**config.mk**
```make
export PLATFORM = ihp-sg13g2
export DESIGN_NAME = core_controller
export DESIGN_NICKNAME = d
export VERILOG_FILES = /design/src/rtl/core_controller_pkg.sv /design/src/rtl/core_controller_instr_class.sv /design/src/rtl/core_controller.sv
export SDC_FILE = /design/constraint.sdc
export NUM_CORES = 1
export LEC_CHECK = 0
export BUFFER_PORTS_ARGS = -buffer_cell sg13g2_buf_2
export CAP_MARGIN = 10
export CORE_ASPECT_RATIO = 0.7
export CORE_MARGIN = 20
export CORE_UTILIZATION = 40
export DETAILED_ROUTE_END_ITERATION = 8
export GPL_TIMING_DRIVEN = 1
export HOLD_SLACK_MARGIN = 0.12
export MAX_ROUTING_LAYER = Metal4
export SLEW_MARGIN = 20
export SYNTH_ARGS = -nofsm -noshare
export SYNTH_HDL_FRONTEND = slang
export SYNTH_SLANG_ARGS = --single-unit
```
**constraint.sdc**
```tcl
create_clock -name clock -period 1.7 [get_ports clock]
set_input_delay 0.17 -clock clock [delete_from_list [all_inputs] [get_ports clock]]
set_output_delay 0.17 -clock clock [all_outputs]
set_load 0.05 [all_outputs]
```
**src/rtl/core_controller_pkg.sv**
```systemverilog
// Shared definitions for the TiniSOC core controller.
// Holds the opcode / sub-opcode constants, the controller state encoding
// and the next-PC select codes used by core_controller and instr_class.
package core_controller_pkg;

    // Primary opcodes
    localparam logic [5:0] TY_BASE = 6'h00;
    localparam logic [5:0] ADDI    = 6'h01;
    localparam logic [5:0] ORI     = 6'h02;
    localparam logic [5:0] XORI    = 6'h03;
    localparam logic [5:0] MOVI    = 6'h04;
    localparam logic [5:0] LWI     = 6'h05;
    localparam logic [5:0] SWI     = 6'h06;
    localparam logic [5:0] TY_LS   = 6'h07;
    localparam logic [5:0] TY_B    = 6'h08;
    localparam logic [5:0] JJ      = 6'h09;

    // TY_BASE sub-opcodes
    localparam logic [4:0] ADD   = 5'h00;
    localparam logic [4:0] SUB   = 5'h01;
    localparam logic [4:0] AND   = 5'h02;
    localparam logic [4:0] OR    = 5'h03;
    localparam logic [4:0] XOR   = 5'h04;
    localparam logic [4:0] SRLI  = 5'h05;
    localparam logic [4:0] SLLI  = 5'h06;
    localparam logic [4:0] ROTRI = 5'h07;

    // TY_LS sub-opcodes
    localparam logic [7:0] LW = 8'h02;
    localparam logic [7:0] SW = 8'h0A;

    // Next-PC select
    localparam logic [1:0] PC_SRC_SEQ    = 2'd0;
    localparam logic [1:0] PC_SRC_BRANCH = 2'd1;
    localparam logic [1:0] PC_SRC_JUMP   = 2'd2;

    typedef enum logic [2:0] {
        ST_IDLE,
        ST_FETCH,
        ST_DECODE,
        ST_EXECUTE,
        ST_MEM,
        ST_WRITEBACK,
        ST_HALT
    } state_t;

endpackage

```
**src/rtl/core_controller_instr_class.sv**
```systemverilog
// instr_class: combinational instruction classifier.
// Inputs : opcode, sub_op_base, sub_op_ls
// Outputs: is_alu, is_arith (overflow-relevant), is_load, is_store,
//          is_branch, is_jump, is_illegal (unknown opcode or sub-op)
module instr_class
    import core_controller_pkg::*;
(
    input  logic [5:0] opcode,
    input  logic [4:0] sub_op_base,
    input  logic [7:0] sub_op_ls,
    output logic       is_alu,
    output logic       is_arith,
    output logic       is_load,
    output logic       is_store,
    output logic       is_branch,
    output logic       is_jump,
    output logic       is_illegal
);

    always_comb begin
        is_alu     = 1'b0;
        is_arith   = 1'b0;
        is_load    = 1'b0;
        is_store   = 1'b0;
        is_branch  = 1'b0;
        is_jump    = 1'b0;
        is_illegal = 1'b0;
        case (opcode)
            TY_BASE: begin
                case (sub_op_base)
                    ADD, SUB: begin
                        is_alu   = 1'b1;
                        is_arith = 1'b1;
                    end
                    AND, OR, XOR, SRLI, SLLI, ROTRI: is_alu = 1'b1;
                    default: is_illegal = 1'b1;
                endcase
            end
            ADDI: begin
                is_alu   = 1'b1;
                is_arith = 1'b1;
            end
            ORI, XORI, MOVI: is_alu = 1'b1;
            LWI: begin
                is_load  = 1'b1;
                is_arith = 1'b1;
            end
            SWI: begin
                is_store = 1'b1;
                is_arith = 1'b1;
            end
            TY_LS: begin
                case (sub_op_ls)
                    LW: begin
                        is_load  = 1'b1;
                        is_arith = 1'b1;
                    end
                    SW: begin
                        is_store = 1'b1;
                        is_arith = 1'b1;
                    end
                    default: is_illegal = 1'b1;
                endcase
            end
            TY_B:    is_branch  = 1'b1;
            JJ:      is_jump    = 1'b1;
            default: is_illegal = 1'b1;
        endcase
    end

endmodule

```
**src/rtl/core_controller.sv**
```systemverilog
// core_controller: multi-cycle sequencer for the TiniSOC core.
// Steps each instruction through FETCH/DECODE/EXECUTE/MEM/WRITEBACK.
// Inputs : clock, reset (sync, active-high), run, opcode, sub_op_base,
//          sub_op_ls, branch_ne, alu_zero, alu_overflow, mem_ready
// Outputs: enable_{fetch,decode,execute,mem_read,mem_write,writeback},
//          pc_write/pc_src (next-PC update), retired (instruction count),
//          overflow_flag/illegal/bus_error (sticky), halted
module core_controller
    import core_controller_pkg::*;
#(
    parameter int unsigned MEM_TIMEOUT = 15
) (
    input  logic        clock,
    input  logic        reset,
    input  logic        run,
    input  logic [5:0]  opcode,
    input  logic [4:0]  sub_op_base,
    input  logic [7:0]  sub_op_ls,
    input  logic        branch_ne,
    input  logic        alu_zero,
    input  logic        alu_overflow,
    input  logic        mem_ready,
    output logic        enable_fetch,
    output logic        enable_decode,
    output logic        enable_execute,
    output logic        enable_mem_read,
    output logic        enable_mem_write,
    output logic        enable_writeback,
    output logic        pc_write,
    output logic [1:0]  pc_src,
    output logic [31:0] retired,
    output logic        overflow_flag,
    output logic        illegal,
    output logic        bus_error,
    output logic        halted
);

    state_t     state;
    state_t     next_state;
    logic [7:0] wait_cnt;
    logic       waiting;
    logic       wait_expired;
    logic       taken;

    logic is_alu, is_arith, is_load, is_store, is_branch, is_jump, is_illegal;

    instr_class u_instr_class (
        .opcode      (opcode),
        .sub_op_base (sub_op_base),
        .sub_op_ls   (sub_op_ls),
        .is_alu      (is_alu),
        .is_arith    (is_arith),
        .is_load     (is_load),
        .is_store    (is_store),
        .is_branch   (is_branch),
        .is_jump     (is_jump),
        .is_illegal  (is_illegal)
    );

    assign waiting      = ((state == ST_FETCH) || (state == ST_MEM)) && !mem_ready;
    // Expiry only fires while still waiting, so mem_ready in the last cycle wins.
    assign wait_expired = waiting && (wait_cnt == 8'(MEM_TIMEOUT - 1));
    assign taken        = alu_zero ^ branch_ne;

    // State register
    always_ff @(posedge clock) begin
        if (reset) state <= ST_IDLE;
        else       state <= next_state;
    end

    // Next-state logic
    always_comb begin
        next_state = state;
        case (state)
            ST_IDLE:      if (run) next_state = ST_FETCH;
            ST_FETCH: begin
                if (mem_ready)         next_state = ST_DECODE;
                else if (wait_expired) next_state = ST_HALT;
            end
            ST_DECODE: begin
                if (is_illegal)   next_state = ST_HALT;
                else if (is_jump) next_state = ST_FETCH;
                else              next_state = ST_EXECUTE;
            end
            ST_EXECUTE: begin
                if (is_branch)                 next_state = ST_FETCH;
                else if (is_load || is_store)  next_state = ST_MEM;
                else if (is_alu)               next_state = ST_WRITEBACK;
                else                           next_state = ST_HALT;
            end
            ST_MEM: begin
                if (mem_ready)         next_state = is_load ? ST_WRITEBACK : ST_FETCH;
                else if (wait_expired) next_state = ST_HALT;
            end
            ST_WRITEBACK: next_state = ST_FETCH;
            ST_HALT:      next_state = ST_HALT;
            default:      next_state = ST_IDLE;
        endcase
    end

    // Outputs: stage enables from state, PC update from state plus inputs
    always_comb begin
        enable_fetch     = (state == ST_FETCH);
        enable_decode    = (state == ST_DECODE);
        enable_execute   = (state == ST_EXECUTE);
        enable_mem_read  = (state == ST_MEM) && is_load;
        enable_mem_write = (state == ST_MEM) && is_store;
        enable_writeback = (state == ST_WRITEBACK);
        halted           = (state == ST_HALT);

        pc_src = PC_SRC_SEQ;
        if ((state == ST_DECODE) && is_jump && !is_illegal) pc_src = PC_SRC_JUMP;
        else if ((state == ST_EXECUTE) && is_branch && taken) pc_src = PC_SRC_BRANCH;

        // Suppressed under reset so an aborted instruction never retires.
        pc_write = !reset && (((state == ST_DECODE) && is_jump && !is_illegal) ||
                              ((state == ST_EXECUTE) && is_branch) ||
                              ((state == ST_MEM) && is_store && mem_ready) ||
                              (state == ST_WRITEBACK));
    end

    // Wait counter, retire counter and sticky status
    always_ff @(posedge clock) begin
        if (reset) begin
            wait_cnt      <= '0;
            retired       <= '0;
            overflow_flag <= 1'b0;
            illegal       <= 1'b0;
            bus_error     <= 1'b0;
        end else begin
            // FETCH/MEM never self-loop except while waiting, so any state
            // change is an entry that restarts the count.
            if (next_state != state) wait_cnt <= '0;
            else if (waiting)        wait_cnt <= wait_cnt + 8'd1;

            if (pc_write) retired <= retired + 32'd1;
            if ((state == ST_EXECUTE) && is_arith && alu_overflow) overflow_flag <= 1'b1;
            if ((state == ST_DECODE) && is_illegal) illegal <= 1'b1;
            if (wait_expired) bus_error <= 1'b1;
        end
    end

endmodule
```
Word-level counts from Yosys, hierarchy flattened
Cells that the tools add are included.
Widths: inputs -> output; s select.
{"block": "totals", "latchBits": 0, "mem_count": 0, "ram_bits": 0, "elab_cells": 93, "rom_bits": 0, "register_bits": 46}
{"block": "classes", "n_reduce_logical": 31, "mul": 0, "magnitude_cmp": 0, "n_eq_ne": 26, "addsub": 2, "mux": 27, "shift": 0, "bitwise_logic": 1, "div_mod_pow": 0}
{"op": "$add 32x1->32 const B", "n": 1}
{"op": "$eq 6x3->1 const B", "n": 4}
{"op": "$mux 3", "n": 7}
{"op": "$pmux 3 s7", "n": 1}
{"op": "$eq 5x3->1 const B", "n": 4}
{"op": "$eq 8x4->1 const B", "n": 2}
{"op": "$reduce_or 8->1", "n": 2}
{"op": "$logic_and 1x1->1", "n": 13}
{"op": "$eq 6x2->1 const B", "n": 2}
{"op": "$eq 6x4->1 const B", "n": 2}
{"op": "$eq 5x2->1 const B", "n": 2}
{"op": "$mux 1", "n": 10}
{"op": "$eq 3x3->1 const B", "n": 3}
{"op": "$add 8x1->8 const B", "n": 1}
{"op": "$eq 8x2->1 const B", "n": 1}
{"op": "$mux 2", "n": 4}
{"op": "$eq 3x2->1 const B", "n": 2}
{"op": "$eq 6x1->1 const B", "n": 1}
{"op": "$logic_not 6->1", "n": 1}
{"op": "$pmux 1 s2", "n": 3}
{"op": "$pmux 1 s3", "n": 2}
{"op": "$reduce_or 2->1", "n": 3}
{"op": "$eq 5x1->1 const B", "n": 1}
{"op": "$logic_not 5->1", "n": 1}
{"op": "other kinds (8)", "n": 14}

Longest topological paths before layout
Gate-level depths: netlist (run 1).
{"block": "depth", "ltp_word": 10, "ltp_mapped": 8, "mapped_depth_nobuf": 6}

Cells and area by module
Synthesis (run 1) repeated with hierarchy kept, for this count alone.
{"block": "hier_totals", "hier_cells": 365, "hier_area_um2": 5570.1}
{"mod": "core_controller", "area_each_um2": 5223.6, "cells_each": 330, "instances": 1, "seq_area_each_um2": 2253.5}
{"mod": "instr_class", "area_each_um2": 346.6, "cells_each": 35, "instances": 1, "seq_area_each_um2": 0.0}

Worst setup path before layout (run 1)
No wires, ideal clock.
{"block": "synth_timing", "kind": "reg-to-output", "startpoint": "register state[0]", "endpoint": "output port pc_write", "path_slack_ns": -0.039, "n_path_buf": 2, "stages_incl_launch_ff": 8, "arrival_time_ns": 1.569, "required_ns": 1.530, "cell_sequence": "dfrbpq_1 > buf_1 > nand2_1 > nor2_1 > nand2b_1 > nor2_1 > buf_1 > nor2_1"}
{"item": "from (decl)", "line": "core_controller.sv:38", "rtl": "state_t state;"}
{"item": "from (signal assigned)", "line": "core_controller.sv:68", "rtl": "else state <= next_state;"}
{"item": "$eq 3x3->1"}
{"item": "net enable_writeback", "line": "core_controller.sv:28", "rtl": "output logic enable_writeback,"}
{"item": "$logic_or 1x1->1", "line": "core_controller.sv:118", "rtl": "((state == ST_MEM) && is_store && mem_ready) ||"}
{"item": "$logic_and 1x1->1", "line": "core_controller.sv:116", "rtl": "pc_write = !reset && (((state == ST_DECODE) && is_jump && !is_illegal) ||"}
{"item": "to (decl)", "line": "core_controller.sv:29", "rtl": "output logic pc_write,"}
The timed path passes the listed nets, and every way through them passes these cells.

Worst setup path after layout (run 1)
{"block": "layout_timing", "startpoint": "register retired[1]", "endpoint": "register retired[31]"}
{"block": "layout_via", "elab_chain_cells": 1}
{"item": "from (decl)", "line": "core_controller.sv:31", "rtl": "output logic [31:0] retired,"}
{"item": "from (signal assigned)", "line": "core_controller.sv:136", "rtl": "if (pc_write) retired <= retired + 32'd1;"}
{"item": "$add 32x1->32", "line": "core_controller.sv:136"}
No other way between the ends.
A chain may end at the register's enable or synchronous reset.

==> flow_metrics.tcl, run 1 <==
set metrics [dict create \
    wl_metal3_microns 5120 \
    die_x_microns 177 \
    coreArea_sq_um 12400 \
    rsz0062_at_grt "no" \
    startpoint "retired[1]" \
    worstMarginPinSlew_ps 364 \
    nWellTaps 0 \
    synth_comb_area_leader "simple AND/OR/NAND/NOR gates" \
    min_from "bus_error" \
    clk_path_buf_depth 2 \
    die_h_microns 136 \
    detail-route-antenna-nets 0 \
    finalHoldViolCount 0 \
    crit_path_cell_trace "nand4_1, or4_1, nor4_2, nand4_1, or3_1, a21oi_1" \
    fill_cells 743 \
    io_buffers 69 \
    cts_sinks 46 \
    cts_root_buf "buf_4" \
    min_period_ps 1550 \
    gp_congestion 0.597 \
    slew_headroom_pct 85.5 \
    synthCells 354 \
    drv_cap 0 \
    synthTopCellsByArea "dfrbpq_1, o21ai_1, a21oi_1, or3_1, nor2_1" \
    startpoint_type "flip-flop" \
    via_count 2794 \
    synth_area_leader_cell "dfrbpq_1" \
    grt_pass1_vias 2876 \
    synth-simple-area-share_pct 31.3 \
    floorplan.initialDensity_pct 42.5 \
    drt_iter0_drc 110 \
    drive_gt1_share_pct 18.5 \
    first_pass_iters 4 \
    cp-end-kind "flip-flop" \
    worstReg2RegStart "retired[1]" \
    yosys_warnings 1 \
    grt_util_all_layers_pct 9.03 \
    drv_fanout 0 \
    grt_max_degree 9 \
    num_rows 24 \
    routed-wl-metal4_microns 103 \
    drt_wl_total_microns 11200 \
    numCtsBuffers 9 \
    grt_pass1_wl_microns 17700 \
    antenna_found_initial 0 \
    tritoncts "built" \
    syn_area_per_cell_sq_um 14.8 \
    final_common_cell "buf_2" \
    antennaDiodeCount 0 \
    cp.arrival_ps 1660 \
    worst_ir_drop_vdd_v 0.00245 \
    wl_metal2_microns 6010 \
    dp_slack_ps 105 \
    final_nets 519 \
    status "finished, final reports clean" \
    cts_max_level 3 \
    p_leak_uw 0.386 \
    num_io_pins 71 \
    required_ps 1810 \
    clk_latency_ps 230 \
    path_class "flip-flop to flip-flop" \
    crit_path_frequent_cell "nand4_1" \
    final_cell_mix "buf_2, tiehi, dfrbpq_1" \
    synth-seq-area-share_pct 42.9 \
    synth-xor-area-share_pct 4.98 \
    cp_max_fo 5 \
    max_freq_mhz 644 \
    finalSetupViolCount 0 \
    finalSetupTns_ps 0 \
    finalWorstSetupSlack_ps 148 \
    synth_area_sq_um 5250 \
    fin_crit_sh_pct 91.3 \
    cp_slowest_cell "or4_1" \
    wl_per_cell_microns 22.8 \
    synthMuxAreaShare_pct 0.691 \
    critPathMaxStageDelay_ps 310 \
    synth_top_cell_area_share_pct 42.9 \
    die-area_sq_um 24000 \
    synth-seq-cells 46 \
    ys_types 31 \
    whs_ps 289 \
    finalMaxSlewViolations 0 \
    areaGrowthSynthToFinish_pct 24.0 \
    hold_class "flip-flop to flip-flop" \
    via_per_inst 5.67 \
    fin_skew_ps 4.78 \
    hpwlAfterDp_microns 9080 \
    crit_family "simple AND/OR/NAND/NOR gates" \
    clkSlewWorstSetupHoldPaths_ps 50 \
    synth_compound_area_share_pct 15.4 \
    drcViolationCount 0 \
    power_density_nw_per_um2 326 \
    overflow 0 \
    timing.critical_path.buf_inv 0 \
]
cells by family after synthesis:
| group | Yosys count |
|---|---|
| simple gates | 166 |
| compound gates | 86 |
| flops | 46 |
| buf+inv | 35 |
| xor+xnor | 18 |
| mux | 2 |
| other cells | 1 |
Yosys cell counts, drive strengths merged:
cell and n:
or4 8, a21oi 36, dfrbpq 46, nor3 8
nand2b 6, tiehi 1, xnor2 13, a221oi 1
inv 14, and3 5, o21ai 41, and2 11
nand4 11, nand2 19, nand3 18, or2 5
buf 21, and4 2, nor4 11, a21o 5
or3 20, nor2 29, xor2 5, mux2 2
nand3b 5, a22oi 3, nor2b 8
registers in the layout, summed over array words and instances, names as in the netlist:
name and count:
bus_error 1, retired 32, illegal 1, overflow_flag 1, wait_cnt 8, state 3
final timing paths:
kind                      end  slack (ps)  depth (start not counted)
setup / recovery  retired[31]         150                          6
hold / removal      bus_error         290                          2
setup reg to reg  retired[31]         150                          6
hold reg to reg     bus_error         290                          2
repair_timing:
item                                    in CTS  in global routing
endpoints found under the setup margin       1                  2
hold buffers                                 2                  0
pin swaps                                    0                  2
resized for setup                            3                  7
endpoints found under the hold margin        1                  0
setup buffers                                0                  1
routing by layer:
layer,part of all wire (%),track usage [%]
Metal3,46,10.6
Metal4,0.92,0
Metal5,0,-
Metal2,53,15.9
final cells by class:
cell class / count / area, sq um / area share, %
clock inverter: 2 / 10.9 / 0.167
clock buffer: 9 / 131 / 2.01
sequential: 46 / 2260 / 34.7
multi-input combinational: 272 / 2770 / 42.6
tie: 46 / 334 / 5.13
inverter: 14 / 76.2 / 1.17
timing repair buffer: 104 / 929 / 14.3
power breakdown:
group | internal (uW) | total (uW) | switching [uW]
Combinational | 74.5 | 200 | 126
Sequential | 1480 | 1490 | 11.3
Clock | 198 | 435 | 237
worst reg2reg max path: stages (launching register included):
cell and delay, ps:
dfrbpq_1 240, nand4_1 160, or4_1 310, nor4_2 270
nand4_1 210, or3_1 160, a21oi_1 70
through the flow:
stage | total power [uW] | area [sq um] | cells | util (%)
2_1_floorplan | 1640 | 5580 | 399 | -
3_3_place_gp | 1700 | 6290 | 479 | 50.8
3_5_place_dp | 1700 | 6290 | 479 | 50.8
4_1_cts | 2140 | 6470 | 492 | 52.3
5_1_grt | 2210 | 6510 | 493 | 52.6
6_report | 2130 | 6510 | 493 | 52.6
Power figures use the tool's default switching activity.
==> inputs of run 2 (changes only) <==
--- a/config.mk
+++ b/config.mk
@@ -9,12 +9,12 @@
 export CAP_MARGIN = 10
 export CORE_ASPECT_RATIO = 0.7
 export CORE_MARGIN = 20
-export CORE_UTILIZATION = 40
+export CORE_UTILIZATION = 56
 export DETAILED_ROUTE_END_ITERATION = 8
 export GPL_TIMING_DRIVEN = 1
 export HOLD_SLACK_MARGIN = 0.12
 export MAX_ROUTING_LAYER = Metal4
-export SLEW_MARGIN = 20
+export PLACE_DENSITY = 0.86
 export SYNTH_ARGS = -nofsm -noshare
 export SYNTH_HDL_FRONTEND = slang
 export SYNTH_SLANG_ARGS = --single-unit
==> run 2 against run 1 <==
  * Worst setup slack got worse by 26 ps
  * Global-route usage increased by 3.1 points
  * Utilization increased by 22 points
  * Register-to-register slack got worse by 30 ps
  * Flip-flop and latch count unchanged
  * Via count increased by 3.9%
  * Final cell count increased by 0.20%
  * Critical path depth unchanged
  * Sequential share of layout area about the same
  * Final area decreased by 0.14%
  * Worst hold slack about the same
  * Critical path type unchanged
==> flow_metrics.tcl, run 2 (same netlist as run 1, synthesis figures left out) <==
set metrics [dict create \
    finalMaxSlewViolations 0 \
    cp_max_fo 8 \
    routed-wl-metal4_microns 526 \
    max_freq_mhz 633 \
    cp_slowest_cell "dfrbpq_1" \
    final_common_cell "buf_2" \
    fin_skew_ps 5.01 \
    tritoncts "built" \
    detail-route-antenna-nets 0 \
    gp_congestion 0.645 \
    via_count 2903 \
    status "finished, final reports clean" \
    numCtsBuffers 9 \
    worst_ir_drop_vdd_v 0.00346 \
    drt_wl_total_microns 11600 \
    startpoint_type "flip-flop" \
    wl_per_cell_microns 23.5 \
    coreArea_sq_um 8710 \
    antenna_found_initial 0 \
    grt_util_all_layers_pct 12.1 \
    cts_root_buf "buf_4" \
    cp.arrival_ps 1680 \
    areaGrowthSynthToFinish_pct 23.8 \
    placed_area_sq_um 6310 \
    min_period_ps 1580 \
    whs_ps 288 \
    crit_family "simple AND/OR/NAND/NOR gates" \
    die-area_sq_um 18800 \
    die_h_microns 121 \
    die_x_microns 156 \
    reg_top3 "retired (32), wait_cnt (8), state (3)" \
    cts_sinks 46 \
    finalSetupViolCount 0 \
    num_rows 20 \
    largest_reg_flops 32 \
    drv_fanout 0 \
    cp-end-kind "flip-flop" \
    io_buffers 69 \
    finalSetupTns_ps 0 \
    grt_max_degree 9 \
    hpwlAfterDp_microns 9630 \
    drt_iter0_drc 157 \
    cts_max_level 3 \
    cts_setup_buffers 0 \
    dr.max_layer_used "Metal4" \
    clkSlewWorstSetupHoldPaths_ps 50 \
    clk_latency_ps 230 \
    critPathMaxStageDelay_ps 270 \
    finalWorstSetupSlack_ps 121 \
    power_density_nw_per_um2 327 \
    drcViolationCount 0 \
    num_io_pins 71 \
    first_pass_iters 4 \
    place_inst 481 \
    slew_headroom_pct 84.0 \
    top_register "retired" \
    fin_area_sq_um 6500 \
    dp_slack_ps 76.1 \
    worstMarginPinSlew_ps 400 \
    clk_path_buf_depth 2 \
    wl_metal3_microns 5090 \
    final_cell_mix "buf_2, dfrbpq_1, tiehi" \
    timing.critical_path.buf_inv 0 \
    crit_path_cell_trace "and4_1, nand3_1, nor4_2, nand4_1, or3_1, a21oi_1" \
    drv_cap 0 \
    grt_pass1_wl_microns 18500 \
    wl_metal2_microns 5980 \
    grt_pass1_vias 2965 \
    overflow 0 \
    antennaDiodeCount 0 \
    via_per_inst 5.88 \
    path_class "flip-flop to flip-flop" \
    drive_gt1_share_pct 18.0 \
    fin_crit_sh_pct 92.9 \
    final_nets 520 \
    p_leak_uw 0.165 \
    required_ps 1800 \
    fin_cells 494 \
    hold_class "input port to flip-flop" \
    rsz0062_at_grt "no" \
    finalHoldViolCount 0 \
    nWellTaps 0 \
    floorplan.initialDensity_pct 60.3 \
]
==> run 2: cell count changes in the layout (fill, tap and decap cells not counted), sizes merged <==
cell  previous run  this run
buf            111       112
==> run 2: path summary, 6_finish.rpt <==
check	startpoint	endpoint	slack [ps]	depth (start not counted)
worst max-delay path	retired[14]	retired[31]	120	6
worst min-delay path	opcode[3]	overflow_flag	290	6
worst min register to register	overflow_flag	overflow_flag	300	2
worst max register to register	retired[14]	retired[31]	120	6
==> run 2: timing repair <==
item | in CTS | in global routing
hold buffers | 2 | 0
endpoints found under the hold margin | 2 | 0
gates resized for setup | 0 | 4
setup endpoints to repair | 0 | 2
==> run 2: area by class of cell <==
cell class / count / area [sq um]
clock buffer: 9 / 131
clock inverter: 2 / 10.9
fill: 419 / 2210
inverter: 14 / 76.2
multi-input combinational: 272 / 2770
sequential: 46 / 2250
tie: 46 / 334
timing repair buffer: 105 / 929
==> run 2: layer usage <==
layer	vias up	track usage [%]
Metal4	0	0.327
Metal2	1275	22.6
Metal5	-	-
Metal3	100	13.1
Metal1	1528	-
==> run 2: worst min-delay path, delay by kind of cell <==
| family | cells | cell delay, ps |
|---|---|---|
| compound gates | 2 | 90 |
| simple gates | 3 | 140 |
| buf+inv | 1 | 80 |
==> run 2: power breakdown <==
part / switching, uW / internal [uW]
clock: 232 / 198
sequential: 8.25 / 1480
combinational: 134 / 76.3
==> run 2: per-stage QoR <==
step                total power (uW)  util [%]
floorplan                       1640         -
global placement                1700      72.4
detailed placement              1710      72.4
CTS                             2130      74.4
global route                    2200      74.6
finish                          2130      74.6
